--- src/rtl/branch_predict_unit.sv ---
// rtl/branch_predict_unit.sv - BTB + 2-bit BHT next-PC predictor with EX-stage resolution and stats
module branch_predict_unit #(
  parameter int XLEN    = 32,
  parameter int ENTRIES = 16,
  parameter int TAG_W   = 8,
  parameter int CNT_W   = 32
) (
  input  logic             clk,
  input  logic             rst,
  input  logic [XLEN-1:0]  f_pc,
  output logic             f_pred_taken,
  output logic [XLEN-1:0]  f_pred_target,
  input  logic             e_valid,
  input  logic [XLEN-1:0]  e_pc,
  input  logic [1:0]       e_bra_mode,
  input  logic             e_cmp_z,
  input  logic             e_cmp_inv,
  input  logic             e_alu_z,
  input  logic             e_alu_lsb,
  input  logic [XLEN-1:0]  e_src_alu,
  input  logic [XLEN-1:0]  e_src_imm,
  input  logic             e_pred_taken,
  input  logic [XLEN-1:0]  e_pred_target,
  output logic             e_redirect,
  output logic [XLEN-1:0]  e_redirect_addr,
  output logic [CNT_W-1:0] stat_branches,
  output logic [CNT_W-1:0] stat_mispred
);

  localparam int IDX_W = $clog2(ENTRIES);

  typedef enum logic [1:0] {
    MODE_DIS = 2'b00,
    MODE_JMP = 2'b01,
    MODE_CMP = 2'b10,
    MODE_ALU = 2'b11
  } bra_mode_t;

  logic [ENTRIES-1:0] btb_valid;
  logic [ENTRIES-1:0] btb_uncond;
  logic [TAG_W-1:0]   btb_tag    [ENTRIES];
  logic [XLEN-1:0]    btb_target [ENTRIES];
  logic [1:0]         bht        [ENTRIES];

  logic [IDX_W-1:0] f_idx, e_idx;
  logic [TAG_W-1:0] f_tag, e_tag;
  logic             f_hit, e_hit;
  bra_mode_t        e_mode;
  logic             e_taken;
  logic [XLEN-1:0]  e_target;
  logic [XLEN-1:0]  e_actual_next;
  logic             btb_write, btb_evict, bht_train;
  logic             unused_alu_lsb;

  assign f_idx  = f_pc[IDX_W+1:2];
  assign f_tag  = f_pc[IDX_W+2 +: TAG_W];
  assign e_idx  = e_pc[IDX_W+1:2];
  assign e_tag  = e_pc[IDX_W+2 +: TAG_W];
  assign e_mode = bra_mode_t'(e_bra_mode);

  // Fetch-side lookup reads pre-update table contents; no EX->IF bypass.
  assign f_hit         = btb_valid[f_idx] && (btb_tag[f_idx] == f_tag);
  assign f_pred_taken  = f_hit && (btb_uncond[f_idx] || bht[f_idx][1]);
  assign f_pred_target = f_pred_taken ? btb_target[f_idx] : f_pc + XLEN'(4);

  always_comb begin
    e_taken  = 1'b0;
    e_target = e_pc + e_src_imm;
    unique case (e_mode)
      MODE_JMP: e_taken = 1'b1;
      MODE_CMP: e_taken = (e_cmp_z ? e_alu_z : e_alu_lsb) ^ e_cmp_inv;
      MODE_ALU: begin
        e_taken  = 1'b1;
        e_target = {e_src_alu[XLEN-1:1], 1'b0};
      end
      default:  e_taken = 1'b0;
    endcase
  end

  // Only the full next-PC matters; e_pred_taken is redundant with the target compare.
  assign e_actual_next   = e_taken ? e_target : e_pc + XLEN'(4);
  assign e_redirect      = e_valid && (e_actual_next != e_pred_target);
  assign e_redirect_addr = e_actual_next;
  assign unused_alu_lsb  = e_src_alu[0] ^ e_pred_taken;

  assign e_hit     = btb_valid[e_idx] && (btb_tag[e_idx] == e_tag);
  assign btb_write = e_valid && ((e_mode == MODE_CMP && e_taken) ||
                                 e_mode == MODE_JMP || e_mode == MODE_ALU);
  assign btb_evict = e_valid && (e_mode == MODE_DIS) && e_hit;
  assign bht_train = e_valid && (e_mode == MODE_CMP);

  always_ff @(posedge clk) begin
    if (rst) begin
      btb_valid     <= '0;
      btb_uncond    <= '0;
      stat_branches <= '0;
      stat_mispred  <= '0;
      for (int k = 0; k < ENTRIES; k++) bht[k] <= 2'b01;
    end else begin
      if (btb_write) begin
        btb_valid[e_idx]  <= 1'b1;
        btb_uncond[e_idx] <= (e_mode != MODE_CMP);
      end else if (btb_evict) begin
        btb_valid[e_idx]  <= 1'b0;
      end
      if (bht_train) begin
        if (e_taken && bht[e_idx] != 2'b11)
          bht[e_idx] <= bht[e_idx] + 2'b01;
        else if (!e_taken && bht[e_idx] != 2'b00)
          bht[e_idx] <= bht[e_idx] - 2'b01;
      end
      if (e_valid && e_mode != MODE_DIS && stat_branches != '1)
        stat_branches <= stat_branches + CNT_W'(1);
      if (e_redirect && stat_mispred != '1)
        stat_mispred <= stat_mispred + CNT_W'(1);
    end
  end

  // Payload arrays need no reset; btb_valid guards them.
  always_ff @(posedge clk) begin
    if (!rst && btb_write) begin
      btb_tag[e_idx]    <= e_tag;
      btb_target[e_idx] <= e_target;
    end
  end

endmodule
--- config.mk ---
export PLATFORM = asap7
export DESIGN_NAME = branch_predict_unit
export DESIGN_NICKNAME = d
export VERILOG_FILES = /design/src/rtl/branch_predict_unit.sv
export SDC_FILE = /design/constraint.sdc
export NUM_CORES = 1
export LEC_CHECK = 0
export BUFFER_PORTS_ARGS = -buffer_cell BUFx2_ASAP7_75t_R
export CAP_MARGIN = 20
export CORE_MARGIN = 1
export CORE_UTILIZATION = 35
export CORNER = BC
export DETAILED_ROUTE_END_ITERATION = 16
export HOLD_SLACK_MARGIN = 8.0
export SYNTH_ARGS = -nofsm -noshare
export SYNTH_HDL_FRONTEND = slang
export SYNTH_SLANG_ARGS = --single-unit
--- constraint.sdc ---
# times in ps, capacitances in fF
create_clock -name clk -period 740 [get_ports clk]
set_clock_uncertainty 15 [all_clocks]
set_input_delay 148 -clock clk [delete_from_list [all_inputs] [get_ports clk]]
set_output_delay 148 -clock clk [all_outputs]
set_load 1 [all_outputs]
## Word-level counts from Yosys, hierarchy flattened

Memory sizes are Yosys's and may differ from the RTL's.
Index checks and enable logic that the tools add are counted.
W data, S select, Z words.

| storage, ports and cells | value |
|---|---|
| register bits after elaboration | 96 |
| input port bits | 170 |
| memory bits (writable) | 672 |
| word-level logic and storage cells | 92 |
| memories | 3 |

| cells by class | value |
|---|---|
| mux-type cells | 33 |
| reduce and logical (&&, ||, !) cells | 27 |
| add/subtract/negate cells | 7 |
| equal/unequal tests | 10 |
| order comparisons | 3 |
| bitwise gates (word level) | 5 |

Memory list:

| memory | words | bits a word | rd ports | clocked after memory_dff | write ports | line | source |
|---|---|---|---|---|---|---|---|
| btb_target | 16 | 32 | 1 | 0 | 1 | 42 | `logic [XLEN-1:0] btb_target [ENTRIES];` |
| btb_tag | 16 | 8 | 2 | 0 | 1 | 41 | `logic [TAG_W-1:0] btb_tag [ENTRIES];` |
| bht | 16 | 2 | 2 | 0 | 16 | 43 | `logic [1:0] bht [ENTRIES];` |

Operators by type and width:

| operator | number |
|---|---|
| $mux W32 | 3 |
| $add A32 B1 Y32 const B | 2 |
| $add A32 B3 Y32 const B | 2 |
| $ne A32 B32 Y1 const B | 2 |
| $add A32 B32 Y32 | 1 |
| $mux W16 | 2 |
| $ne A32 B32 Y1 | 1 |
| $mux W1 | 19 |
| $and A16 B16 Y16 | 1 |
| $bwmux W16 | 1 |
| $eq A8 B8 Y1 | 2 |
| $logic_and A1 B1 Y1 | 16 |
| $not A16 Y16 | 1 |
| $or A16 B16 Y16 | 1 |
| $bmux W1 S4 | 3 |
| $lt A4 B5 Y1 const B | 2 |
| $reduce_bool A2 Y1 | 3 |
| $demux W1 S4 | 1 |
| $eq A2 B2 Y1 const B | 2 |
| $ge A4 B1 Y1 const B | 1 |
| $mux W2 | 2 |
| $mux W4 | 1 |
| $ne A2 B2 Y1 const B | 2 |
| $reduce_or A2 Y1 | 2 |
| other kinds (9) | 12 |

## Depth between registers and ports, before layout

Gate-level depths: netlist of the first run.

| logic depth | value |
|---|---|
| depth after elaboration | 13 |
| mapped depth | 18 |
| mapped depth without buffers | 15 |

## Least setup slack after synthesis of the first run

OpenSTA, ideal clock, no wires.

| timing | value |
|---|---|
| path type | input -> output |
| start point | in f_pc[4] |
| end point | out f_pred_target[31] |
| stages on the path | 14 |
| path slack | 65.0 ps |
| buffers on the path | 1 |
| arrival | 512.0 ps |
| cell sequence | BUFx3 -> AND5x1 -> AND5x1 -> AND3x1 -> AND5x1 -> AND3x1 -> AND3x1 -> AND3x1 -> AND3x1 -> AND3x1 -> AND3x1 -> AND3x1 -> XOR2x2 -> OA21x2 |

| between the ends | value |
|---|---|
| cells in the longest elaborated chain, start to end | 5 |
| elaborated cells between the ends (all ways) | 13 |
| classes of those cells | add/sub (1); eq/ne (1); mux (5); reduce/logical (3); memory (3) |

RTL lines:

| item | line | source |
|---|---|---|
| start: declaration | 10 | `input logic [XLEN-1:0] f_pc,` |
| $mem_v2 Z16 W8, or another cell as far along | -- |  |
| $eq A8 B8 Y1, or another cell as far along | 62 | `assign f_hit = btb_valid[f_idx] && (btb_tag[f_idx] == f_tag);` |
| $logic_and A1 B1 Y1 / $logic_or A1 B1 Y1 (equally long branches) | 62, 63 |  |
| $logic_and A1 B1 Y1 | 63 | `assign f_pred_taken = f_hit && (btb_uncond[f_idx] \|\| bht[f_idx][1]);` |
| $mux W32 (*) | 64 | `assign f_pred_target = f_pred_taken ? btb_target[f_idx] : f_pc + XLEN'(4);` |
| end: declaration | 12 | `output logic [XLEN-1:0] f_pred_target,` |

Every way passes the cells marked *; elsewhere a longest branch is shown, timed or not. The select of a mux whose other input is x is not followed.

## Final worst setup path of the first run

| timing | value |
|---|---|
| start point | in f_pc[4] |
| end point | out f_pred_target[14] |

The elaborated chain is that of the path after synthesis.

==> flow_metrics.tcl, run 1 <==
set metrics [dict create \
    rows 159 \
    grt_max_degree 112 \
    num_vias 49800 \
    drv_slew 0 \
    drcViolationCount 0 \
    die_area_mm2 0.00203 \
    gp_congestion 0.590 \
    synthArstFlopShare_pct 0 \
    grt-ovfl-total 0 \
    core_mm2 0.00185 \
    nets 5563 \
    peakVddDrop_mv 4.44 \
    cts-hold-fix-buffers 0 \
    place_ws_ps -8.56 \
    setup_viol 1 \
    r2r_cells 12 \
    setup_slack_ps -0.206 \
    rsz0062_at_grt "false" \
    violations "setup timing" \
    final_cell_mix "AO21x1, DFFHQNx1, NAND2x1" \
    fin_hold_ws_ps 25.2 \
    area.growth.synth_to_final_pct 5.08 \
    max_freq_mhz 1350 \
    cts_made_buffers 41 \
    hold_class "flip-flop to flip-flop" \
    die_x_um 45.1 \
    ff2ff_setup_slack_ps 283 \
    worstPathArrival_ps 577 \
    ys_warn_count 1 \
    clk_latency_ps 75 \
    dr.pass1.iters 4 \
    hold_viol_final 0 \
    synthDistinctLibCells 50 \
    fin_crit_sh_pct 100 \
    synth_nets 5582 \
    syn_area_per_cell_um2 0.120 \
    fillCellCount 8774 \
    clock_path_buffers 3 \
    status "complete, but fails checks" \
    worst-setup-path-type "input port to output pin" \
    postRouteAntennaNets 0 \
    r2r-start "stat_mispred[1]$_SDFFE_PP0P_" \
    holdPathEnd "stat_mispred[7]$_SDFFE_PP0P_" \
    clock-sinks 768 \
    hold_path_startpoint "stat_mispred[7]$_SDFFE_PP0P_" \
    finalPower_mw 5.13 \
    wl_um 18200 \
    syn_area_um2 650 \
    dieHeight_um 45.1 \
    io_pins 300 \
    cp-start-kind "input port" \
    drive_above_1_share_pct 31.8 \
    grtUsageTotal_pct 10.2 \
    grt_pass1_vias 42200 \
    end_kind "output pin" \
    antenna_cells 0 \
    power_density_mw_per_mm2 7520 \
    place_inst 5746 \
    cp_max_fo 48 \
    grt_pass1_wl_um 26000 \
    ys_seq_area_share_pct 34.5 \
    wl_per_cell_um 3.13 \
    hold_depth 1 \
    synth_cells 5411 \
    final_common_cell "AO21x1" \
    timing.slew.headroom_pct 20.8 \
    cts_tree "built" \
    detail_route.vias_per_cell 8.56 \
    io_buffers 297 \
    crit_required_ps 577 \
    cts.clk_slew.worst_paths_ps 17 \
    cap_violations 0 \
    drt_iter0_markers 1108 \
    hpwlAfterDp_um 11900 \
    synth_ff_type "DFFHQNx1" \
    layoutNonFillerInstCount 5820 \
    cts_setup_buffers 0 \
    cts_root_buf "BUFx16f" \
    reg2reg_to "stat_mispred[6]$_SDFFE_PP0P_" \
    layout_min_cycle_time_ps 740 \
    tightest_slew_ps 253 \
    finalSetupTns_ps -0.206 \
    cts_max_level 2 \
    leakage_nw 450 \
    ys_seq_elements 768 \
    initial_utilization_pct 35.2 \
]
## layout make-up
class | instances | area [um2] | share of cell area [%]
multi-input cells | 3774 | 374 | 54.7
clock inverters | 8 | 1.22 | 0.179
well taps | 398 | 11.6 | 1.70
flip-flops and latches | 768 | 224 | 32.8
inverters | 408 | 18.0 | 2.63
repair buffers | 399 | 32.3 | 4.73
clock buffers | 65 | 22.0 | 3.22
## cell families after synthesis
logic type | after synthesis | synth area share (%)
adders and majority gates | 27 | 0.557
DFF | 768 | 34.5
and+or+nand+nor | 1890 | 26.3
xor gates and xnor gates | 146 | 3.61
buffers and inverters | 869 | 8.04
AOI/OAI and AO/OA | 1711 | 27.1
## timing repair
action / 4_1_cts / 5_1_grt
pin swaps: 0 / 0
hold endpoints to repair: 0 / 0
setup endpoints to repair: 20 / 33
gates resized for setup: 1 / 4
## critical path, stage by stage
cell and delay [ps]:
BUFx3 11, BUFx3 41, BUFx3 73, OA211x2 68, OR3x1 22, AO221x1 25, OR4x1 35, BUFx6f 25
OR3x1 35, OA21x2 19, BUFx2 14
## sequential cells by signal (all words and copies together), names as in the netlist
register / cells
stat_branches: 32
btb_tag: 128
bht: 32
btb_target: 512
stat_mispred: 32
btb_valid: 16
btb_uncond: 16
## metrics by stage
| stage | utilization (%) | area [um2] |
|---|---|---|
| after global placement | 35.7 | 659 |
| final | 37.0 | 683 |
| after CTS | 36.9 | 682 |
| after detailed placement | 35.7 | 659 |
| after global routing | 37.0 | 683 |
| after floorplan | - | 650 |
## metal layers
metal | routed length, um | part of all wire, % | up-vias | GRT usage, %
M3 | 8780 | 48 | 2913 | 20.9
M2 | 7260 | 40 | 28100 | 24.8
M4 | 1660 | 9.1 | 388 | 2.07
M7 | 3 | 0.016 | - | 0.0162
M5 | 487 | 2.7 | 4 | 1.83
M6 | 5 | 0.027 | 2 | 0.00600
M1 | - | - | 18400 | -
## worst max path at each step
stage	startpoint	to	slack, ps	cells past startpoint
global route	f_pc[3]	f_pred_target[14]	0.1	14
floorplan	f_pc[4]	f_pred_target[31]	65	14
finish	f_pc[4]	f_pred_target[14]	-0.2	11
global placement	f_pc[3]	f_pred_target[24]	-11	14
detailed placement	f_pc[3]	f_pred_target[28]	-9	14
CTS	f_pc[3]	f_pred_target[28]	5	14
## synth_stat cells, types with 64 or more instances
cell type / count / area, um2
DFFHQNx1: 768 / 224
NOR2x1: 390 / 34.1
BUFx2: 442 / 32.2
OA211x2: 437 / 51.0
AND2x2: 315 / 27.6
AND3x1: 247 / 21.6
OR3x1: 214 / 18.7
AO21x1: 839 / 73.4
INVx1: 407 / 17.8
XOR2x2: 81 / 13.0
NAND2x1: 511 / 44.7
XNOR2x2: 64 / 10.3
OA21x2: 221 / 22.6
OAI21x1: 95 / 11.1
## power by group
group	leakage [nW]	internal, mW	switching [mW]
combinational	310	0.762	0.629
clock	23.1	0.887	0.589
sequential	116	2.07	0.196
total	450	3.72	1.41
(Power assumes the default switching activity.)
==> run 2, diff against run 1 <==
--- a/config.mk
+++ b/config.mk
@@ -5,13 +5,15 @@
 export SDC_FILE = /design/constraint.sdc
 export NUM_CORES = 1
 export LEC_CHECK = 0
+export ABC_AREA = 1
 export BUFFER_PORTS_ARGS = -buffer_cell BUFx2_ASAP7_75t_R
 export CAP_MARGIN = 20
 export CORE_MARGIN = 1
-export CORE_UTILIZATION = 35
+export CORE_UTILIZATION = 56
 export CORNER = BC
 export DETAILED_ROUTE_END_ITERATION = 16
 export HOLD_SLACK_MARGIN = 8.0
+export PLACE_DENSITY = 0.79
 export SYNTH_ARGS = -nofsm -noshare
 export SYNTH_HDL_FRONTEND = slang
 export SYNTH_SLANG_ARGS = --single-unit
==> constraint.sdc (replaced) <==
# times in ps, capacitances in fF
create_clock -name clk -period 650 [get_ports clk]
set_clock_uncertainty 15 [all_clocks]
set_input_delay 130 -clock clk [delete_from_list [all_inputs] [get_ports clk]]
set_output_delay 130 -clock clk [all_outputs]
set_load 1 [all_outputs]
==> flow_metrics.tcl, run 2 <==
set metrics [dict create \
    cp-start-kind "input port" \
    dr.pass1.iters 5 \
    ys_seq_elements 768 \
    synth_ff_type "DFFHQNx1" \
    grt_pass1_wl_um 24900 \
    synthDistinctLibCells 47 \
    yosysTopAreaCell "DFFHQNx1" \
    ff2ff_setup_slack_ps 121 \
    layout_min_cycle_time_ps 644 \
    synthTopCellsByArea "DFFHQNx1, NOR2x1, AO21x1" \
    ys_warn_count 1 \
    hold_path_startpoint "bht[4][0]$_SDFFCE_PN1P_" \
    antenna_cells 0 \
    status "complete, no violations" \
    postRouteAntennaNets 0 \
    finalSetupTns_ps 0 \
    rsz0062_at_grt "false" \
    final_common_cell "NOR2x1" \
    critical_path_buf_inv_count 6 \
    layoutNonFillerInstCount 6121 \
    crit_chain "BUFx2, INVx1, BUFx6f, OA21x2, OA21x2, AO221x1, AO21x1, AO22x1, XOR2x2, OR3x1, NOR2x1, NAND2x1, BUFx3, INVx4, AO21x1, NAND2x1, BUFx2" \
    drive_above_1_share_pct 18.1 \
    wl_um 17100 \
    synthTopCellsByCount "NOR2x1, INVx1, DFFHQNx1" \
    io_pins 300 \
    final_cell_mix "NOR2x1, INVx1, DFFHQNx1" \
    reg.largest.list "btb_target x512, btb_tag x128" \
    leakage_nw 415 \
    hold_class "flip-flop to flip-flop" \
    cts_made_buffers 40 \
    tightest_slew_ps 215 \
    wl_per_cell_um 2.79 \
    fin_crit_sh_pct 99.1 \
    grt-ovfl-total 0 \
    num_vias 50300 \
    largest_reg_flops 512 \
    grt_max_degree 87 \
    path_delay_family "buffers and inverters" \
    r2r_cells 16 \
    core_mm2 0.00120 \
    holdPathEnd "bht[4][0]$_SDFFCE_PN1P_" \
    cap_violations 0 \
    synthArstFlopShare_pct 0 \
    drcViolationCount 0 \
    grt_pass1_vias 44000 \
    cts_max_level 2 \
    worstPathArrival_ps 499 \
    die_x_um 36.7 \
    worst_path_largest_cell_delay_ps 30 \
    cts_root_buf "BUFx8" \
    power_density_mw_per_mm2 8040 \
    die_area_mm2 0.00135 \
    detail_route.vias_per_cell 8.22 \
    cts-hold-fix-buffers 0 \
    cts_tree "built" \
    nets 5943 \
    cp_max_fo 56 \
    grtUsageTotal_pct 14.7 \
    finalPower_mw 5.68 \
    timing.slew.headroom_pct 33.0 \
    drt_iter0_markers 1151 \
    clk_latency_ps 84 \
    max_freq_mhz 1550 \
    drv_slew 0 \
    reg2reg_to "stat_mispred[27]$_SDFFE_PP0P_" \
    fin_hold_ws_ps 20.5 \
    synth_top_area_share_pct 33.2 \
    place_inst 6048 \
    ys_seq_area_share_pct 33.2 \
    end_kind "output pin" \
    rows 128 \
    io_buffers 297 \
    clock_path_buffers 3 \
    post-synth-top-count-cell "NOR2x1" \
    regMostFlops "btb_target" \
    area.growth.synth_to_final_pct 4.65 \
    crit_required_ps 505 \
    hold_viol_final 0 \
    setup_viol 0 \
    initial_utilization_pct 56.3 \
    dieHeight_um 36.7 \
    critical-path-slowest-cell "OA21x2" \
    clock-sinks 768 \
    fillCellCount 6087 \
    synth_cells 5715 \
    cts.clk_slew.worst_paths_ps 18 \
    hold_depth 1 \
    r2r-start "stat_mispred[0]$_SDFFE_PP0P_" \
    syn_area_um2 675 \
    synth_nets 5886 \
    worst-setup-path-type "input port to output pin" \
    peakVddDrop_mv 3.45 \
    hpwlAfterDp_um 12000 \
    gp_congestion 0.650 \
    syn_area_per_cell_um2 0.118 \
]
==> run 2: cell count changes in the layout (fill, tap and decap cells not counted), moves of 73 or more <==
cell / delta
NAND2x1: -228
OAI21x1: +127
AO21x1: -73
AOI21x1: +225
AND3x1: -94
NOR2x1: +579
OA211x2: -379
AO221x1: +91
AND2x2: -193
AO22x1: +125
INVx1: +403
OR3x1: -195
==> run 2: area by class of cell <==
cell class	count	area [um2]	share of cell area [%]
repair buffers	418	34.2	4.84
clock inverters	16	2.57	0.363
inverters	816	35.9	5.08
flip-flops and latches	768	224	31.7
multi-input cells	3728	385	54.5
clock buffers	54	15.6	2.21
well taps	321	9.36	1.32
==> run 2: power breakdown <==
group / switching (mW) / leakage, nW / total (mW) / internal, mW
sequential: 0.273 / 113 / 2.67 / 2.40
combinational: 0.831 / 284 / 1.63 / 0.796
clock: 0.674 / 17.1 / 1.38 / 0.708
==> run 2: per-layer routing <==
| metal | global-route usage, % | up-vias | routed length (um) | share of wire [%] |
|---|---|---|---|---|
| M3 | 30.7 | 3792 | 8310 | 49 |
| M5 | 2.66 | 4 | 467 | 2.7 |
| M4 | 4.03 | 330 | 2480 | 15 |
| M2 | 33.9 | 27300 | 5800 | 34 |
| M1 | - | 18900 | - | - |
| M6 | 0 | 0 | 2 | 0.012 |
| M7 | 0 | - | 0 | 0 |
==> run 2: kinds of logic after synthesis <==
kind of cell             after synthesis  synth area share [%]
AO/OA/AOI/OAI                       1845                  29.7
AND/OR/NAND/NOR                     1735                  23.7
buffers and inverters               1219                  9.87
flip-flops                           768                  33.2
XOR/XNOR                             146                  3.48
adder cells (fa/ha/maj)                2                0.0497
==> run 2: through the flow <==
stage / util (%) / setup WS [ps] / cell area, um2
after floorplan: - / 57.1 / 675
after global placement: 57.4 / 1.99 / 688
after detailed placement: 57.4 / 1.24 / 688
after CTS: 58.9 / 2.89 / 706
after global routing: 59.0 / 3.82 / 706
final: 59.0 / 6.01 / 706
==> run 2: how the worst max path moves through the flow <==
stage | from | endpoint | cells past startpoint
CTS | f_pc[2] | f_pred_target[3] | 16
finish | f_pc[3] | f_pred_target[3] | 17
global placement | f_pc[2] | f_pred_target[3] | 16
floorplan | e_pc[0] | e_redirect | 20
global route | f_pc[3] | f_pred_target[3] | 17
detailed placement | f_pc[2] | f_pred_target[3] | 16
==> run 2: what timing repair did <==
action | CTS | global route
gates resized for setup | 1 | 4
setup endpoints to repair | 1 | 5
setup buffers | 0 | 3
pin swaps | 0 | 1
==> run 2: worst register-to-register path, stage delays in order, from the launching register on <==
cell and delay [ps]:
DFFHQNx1 48, INVx2 16, AND3x1 25, AND3x1 28, NAND2x1 13, NOR2x1 13
NAND2x1 13, NOR2x1 16, AND3x1 31, AND4x1 37, AND3x2 34, AND2x4 19
NAND2x2 40, INVx1 96, BUFx3 43, OAI21x1 18, AOI21x1 9
==> run 3, diff against run 2 <==
--- a/config.mk
+++ b/config.mk
@@ -9,11 +9,11 @@
 export BUFFER_PORTS_ARGS = -buffer_cell BUFx2_ASAP7_75t_R
 export CAP_MARGIN = 20
 export CORE_MARGIN = 1
-export CORE_UTILIZATION = 56
+export CORE_UTILIZATION = 45
 export CORNER = BC
 export DETAILED_ROUTE_END_ITERATION = 16
 export HOLD_SLACK_MARGIN = 8.0
-export PLACE_DENSITY = 0.79
+export PLACE_DENSITY = 0.66
 export SYNTH_ARGS = -nofsm -noshare
 export SYNTH_HDL_FRONTEND = slang
 export SYNTH_SLANG_ARGS = --single-unit
==> flow_metrics.tcl, run 3 (synthesis gave the netlist of run 2 again) <==
set metrics [dict create \
    grt-ovfl-total 0 \
    finalSetupTns_ps 0 \
    initial_utilization_pct 45.2 \
    wl_um 17800 \
    grt_max_degree 79 \
    p_clk_share_pct 25.7 \
    p_comb_share_pct 28.1 \
    largest_reg_flops 512 \
    worstPathArrival_ps 494 \
    rows 143 \
    final_cell_mix "NOR2x1, INVx1, DFFHQNx1" \
    cts_resized 0 \
    regMostFlops "btb_target" \
    max_freq_mhz 1570 \
    cts_tree "built" \
    placed_area_um2 689 \
    power.internal_mw 4.01 \
    reg.largest.list "btb_target x512, btb_tag x128" \
    power_switching_mw 1.77 \
    antenna_cells 0 \
    detail_route.vias_per_cell 8.09 \
    seqPwrFrac_pct 46.2 \
    cts_made_buffers 41 \
    leakage_nw 417 \
    grt_pass1_vias 43100 \
    drive_above_1_share_pct 18.2 \
    io_pins 300 \
    rsz0062_at_grt "false" \
    nets 5949 \
    gp_congestion 0.624 \
    cts_root_buf "BUFx8" \
    setup_viol 0 \
    num_vias 49900 \
    finalPower_mw 5.78 \
    status "complete, no violations" \
    layout_min_cycle_time_ps 639 \
    power_density_mw_per_mm2 8150 \
    finalInstanceArea_um2 709 \
    grtUsageTotal_pct 12.5 \
    peakVddDrop_mv 3.17 \
    clock-sinks 768 \
    clk_latency_ps 84 \
    cap_violations 0 \
    cp_max_fo 56 \
    clock_path_buffers 3 \
    hpwlAfterDp_um 12400 \
    end_kind "output pin" \
    postRouteAntennaNets 0 \
    drt_iter0_markers 1010 \
    cts-hold-fix-buffers 0 \
    cts_max_level 2 \
    cts_setup_buffers 0 \
    die_area_mm2 0.00166 \
    grt_pass1_wl_um 25800 \
    dieHeight_um 40.7 \
    wl_per_cell_um 2.88 \
    dr.pass1.iters 4 \
    cts.clk_slew.worst_paths_ps 15 \
    crit_required_ps 505 \
    core_mm2 0.00149 \
    hold_class "flip-flop to flip-flop" \
    hold_viol_final 0 \
    area.growth.synth_to_final_pct 5.02 \
    die_x_um 40.7 \
    worst-setup-path-type "input port to output pin" \
    fin_crit_sh_pct 98.2 \
    cp-start-kind "input port" \
    io_buffers 297 \
    switching_share_pct 30.6 \
    tightest_slew_ps 212 \
    final_common_cell "NOR2x1" \
    drv_slew 0 \
    drcViolationCount 0 \
    timing.slew.headroom_pct 33.9 \
]
==> run 3: cell types whose count changed in the layout (fill, tap and decap cells not counted), sizes merged <==
cell | previous run | this run
INV | 828 | 823
BUF | 472 | 489
CKINVDC | 4 | 1
==> run 3: power by group through the flow <==
stage	logic [mW]	registers, mW	clock network (mW)
floorplan	1.42	2.71	0
detailed placement	1.61	2.73	0
global placement	1.60	2.73	0
finish	1.62	2.67	1.48
CTS	1.61	2.67	1.48
global route	1.70	2.69	1.53
==> run 3: critical path, cell delays in order <==
cell     delay, ps
BUFx2           22
INVx1           21
BUFx6f          36
OA21x2          26
OA21x2          12
AO221x1         22
AND2x2          16
OA21x2          17
XOR2x2          18
OR4x1           32
NOR2x1          14
NAND2x1         11
BUFx6f          18
AO21x1          33
OAI21x1          8
BUFx2           16
==> run 3: path summary, 6_finish.rpt <==
check | startpoint | end | slack, ps | cells after the start
worst min register to register | bht[14][0]$_SDFFCE_PN1P_ | bht[14][0]$_SDFFCE_PN1P_ | 21 | 1
worst min-delay path | bht[14][0]$_SDFFCE_PN1P_ | bht[14][0]$_SDFFCE_PN1P_ | 21 | 1
worst max register to register | stat_mispred[0]$_SDFFE_PP0P_ | stat_mispred[25]$_SDFFE_PP0P_ | 218 | 17
worst max-delay path | f_pc[3] | f_pred_target[26] | 11 | 16
==> run 3: routing by layer <==
layer	GRT usage (%)	wire length (um)	up-vias
M7	0	0	-
M6	0	1	0
M5	1.95	389	2
M4	3.62	2180	236
M3	24.5	8230	3109
M2	30.7	6970	27600
M1	-	-	18900
==> run 3: layout make-up <==
cell class,instances,area (um2)
clock buffers,66,18.3
clock inverters,8,1.24
fillers,7626,784
inverters,816,35.8
multi-input cells,3728,385
flip-flops and latches,768,224
well taps,358,10.4
repair buffers,423,34.3
==> run 3: per-stage QoR <==
step,hold slack [ps],utilization (%),instances,worst slack (ps)
6_report,20.6,47.5,6167,11.4
5_1_grt,21.6,47.5,6167,1.23
4_1_cts,20.6,47.5,6167,19.3
3_5_place_dp,20.4,46.2,6093,20.2
3_3_place_gp,20.1,46.2,6091,21.0
2_1_floorplan,18.6,-,5715,57.1
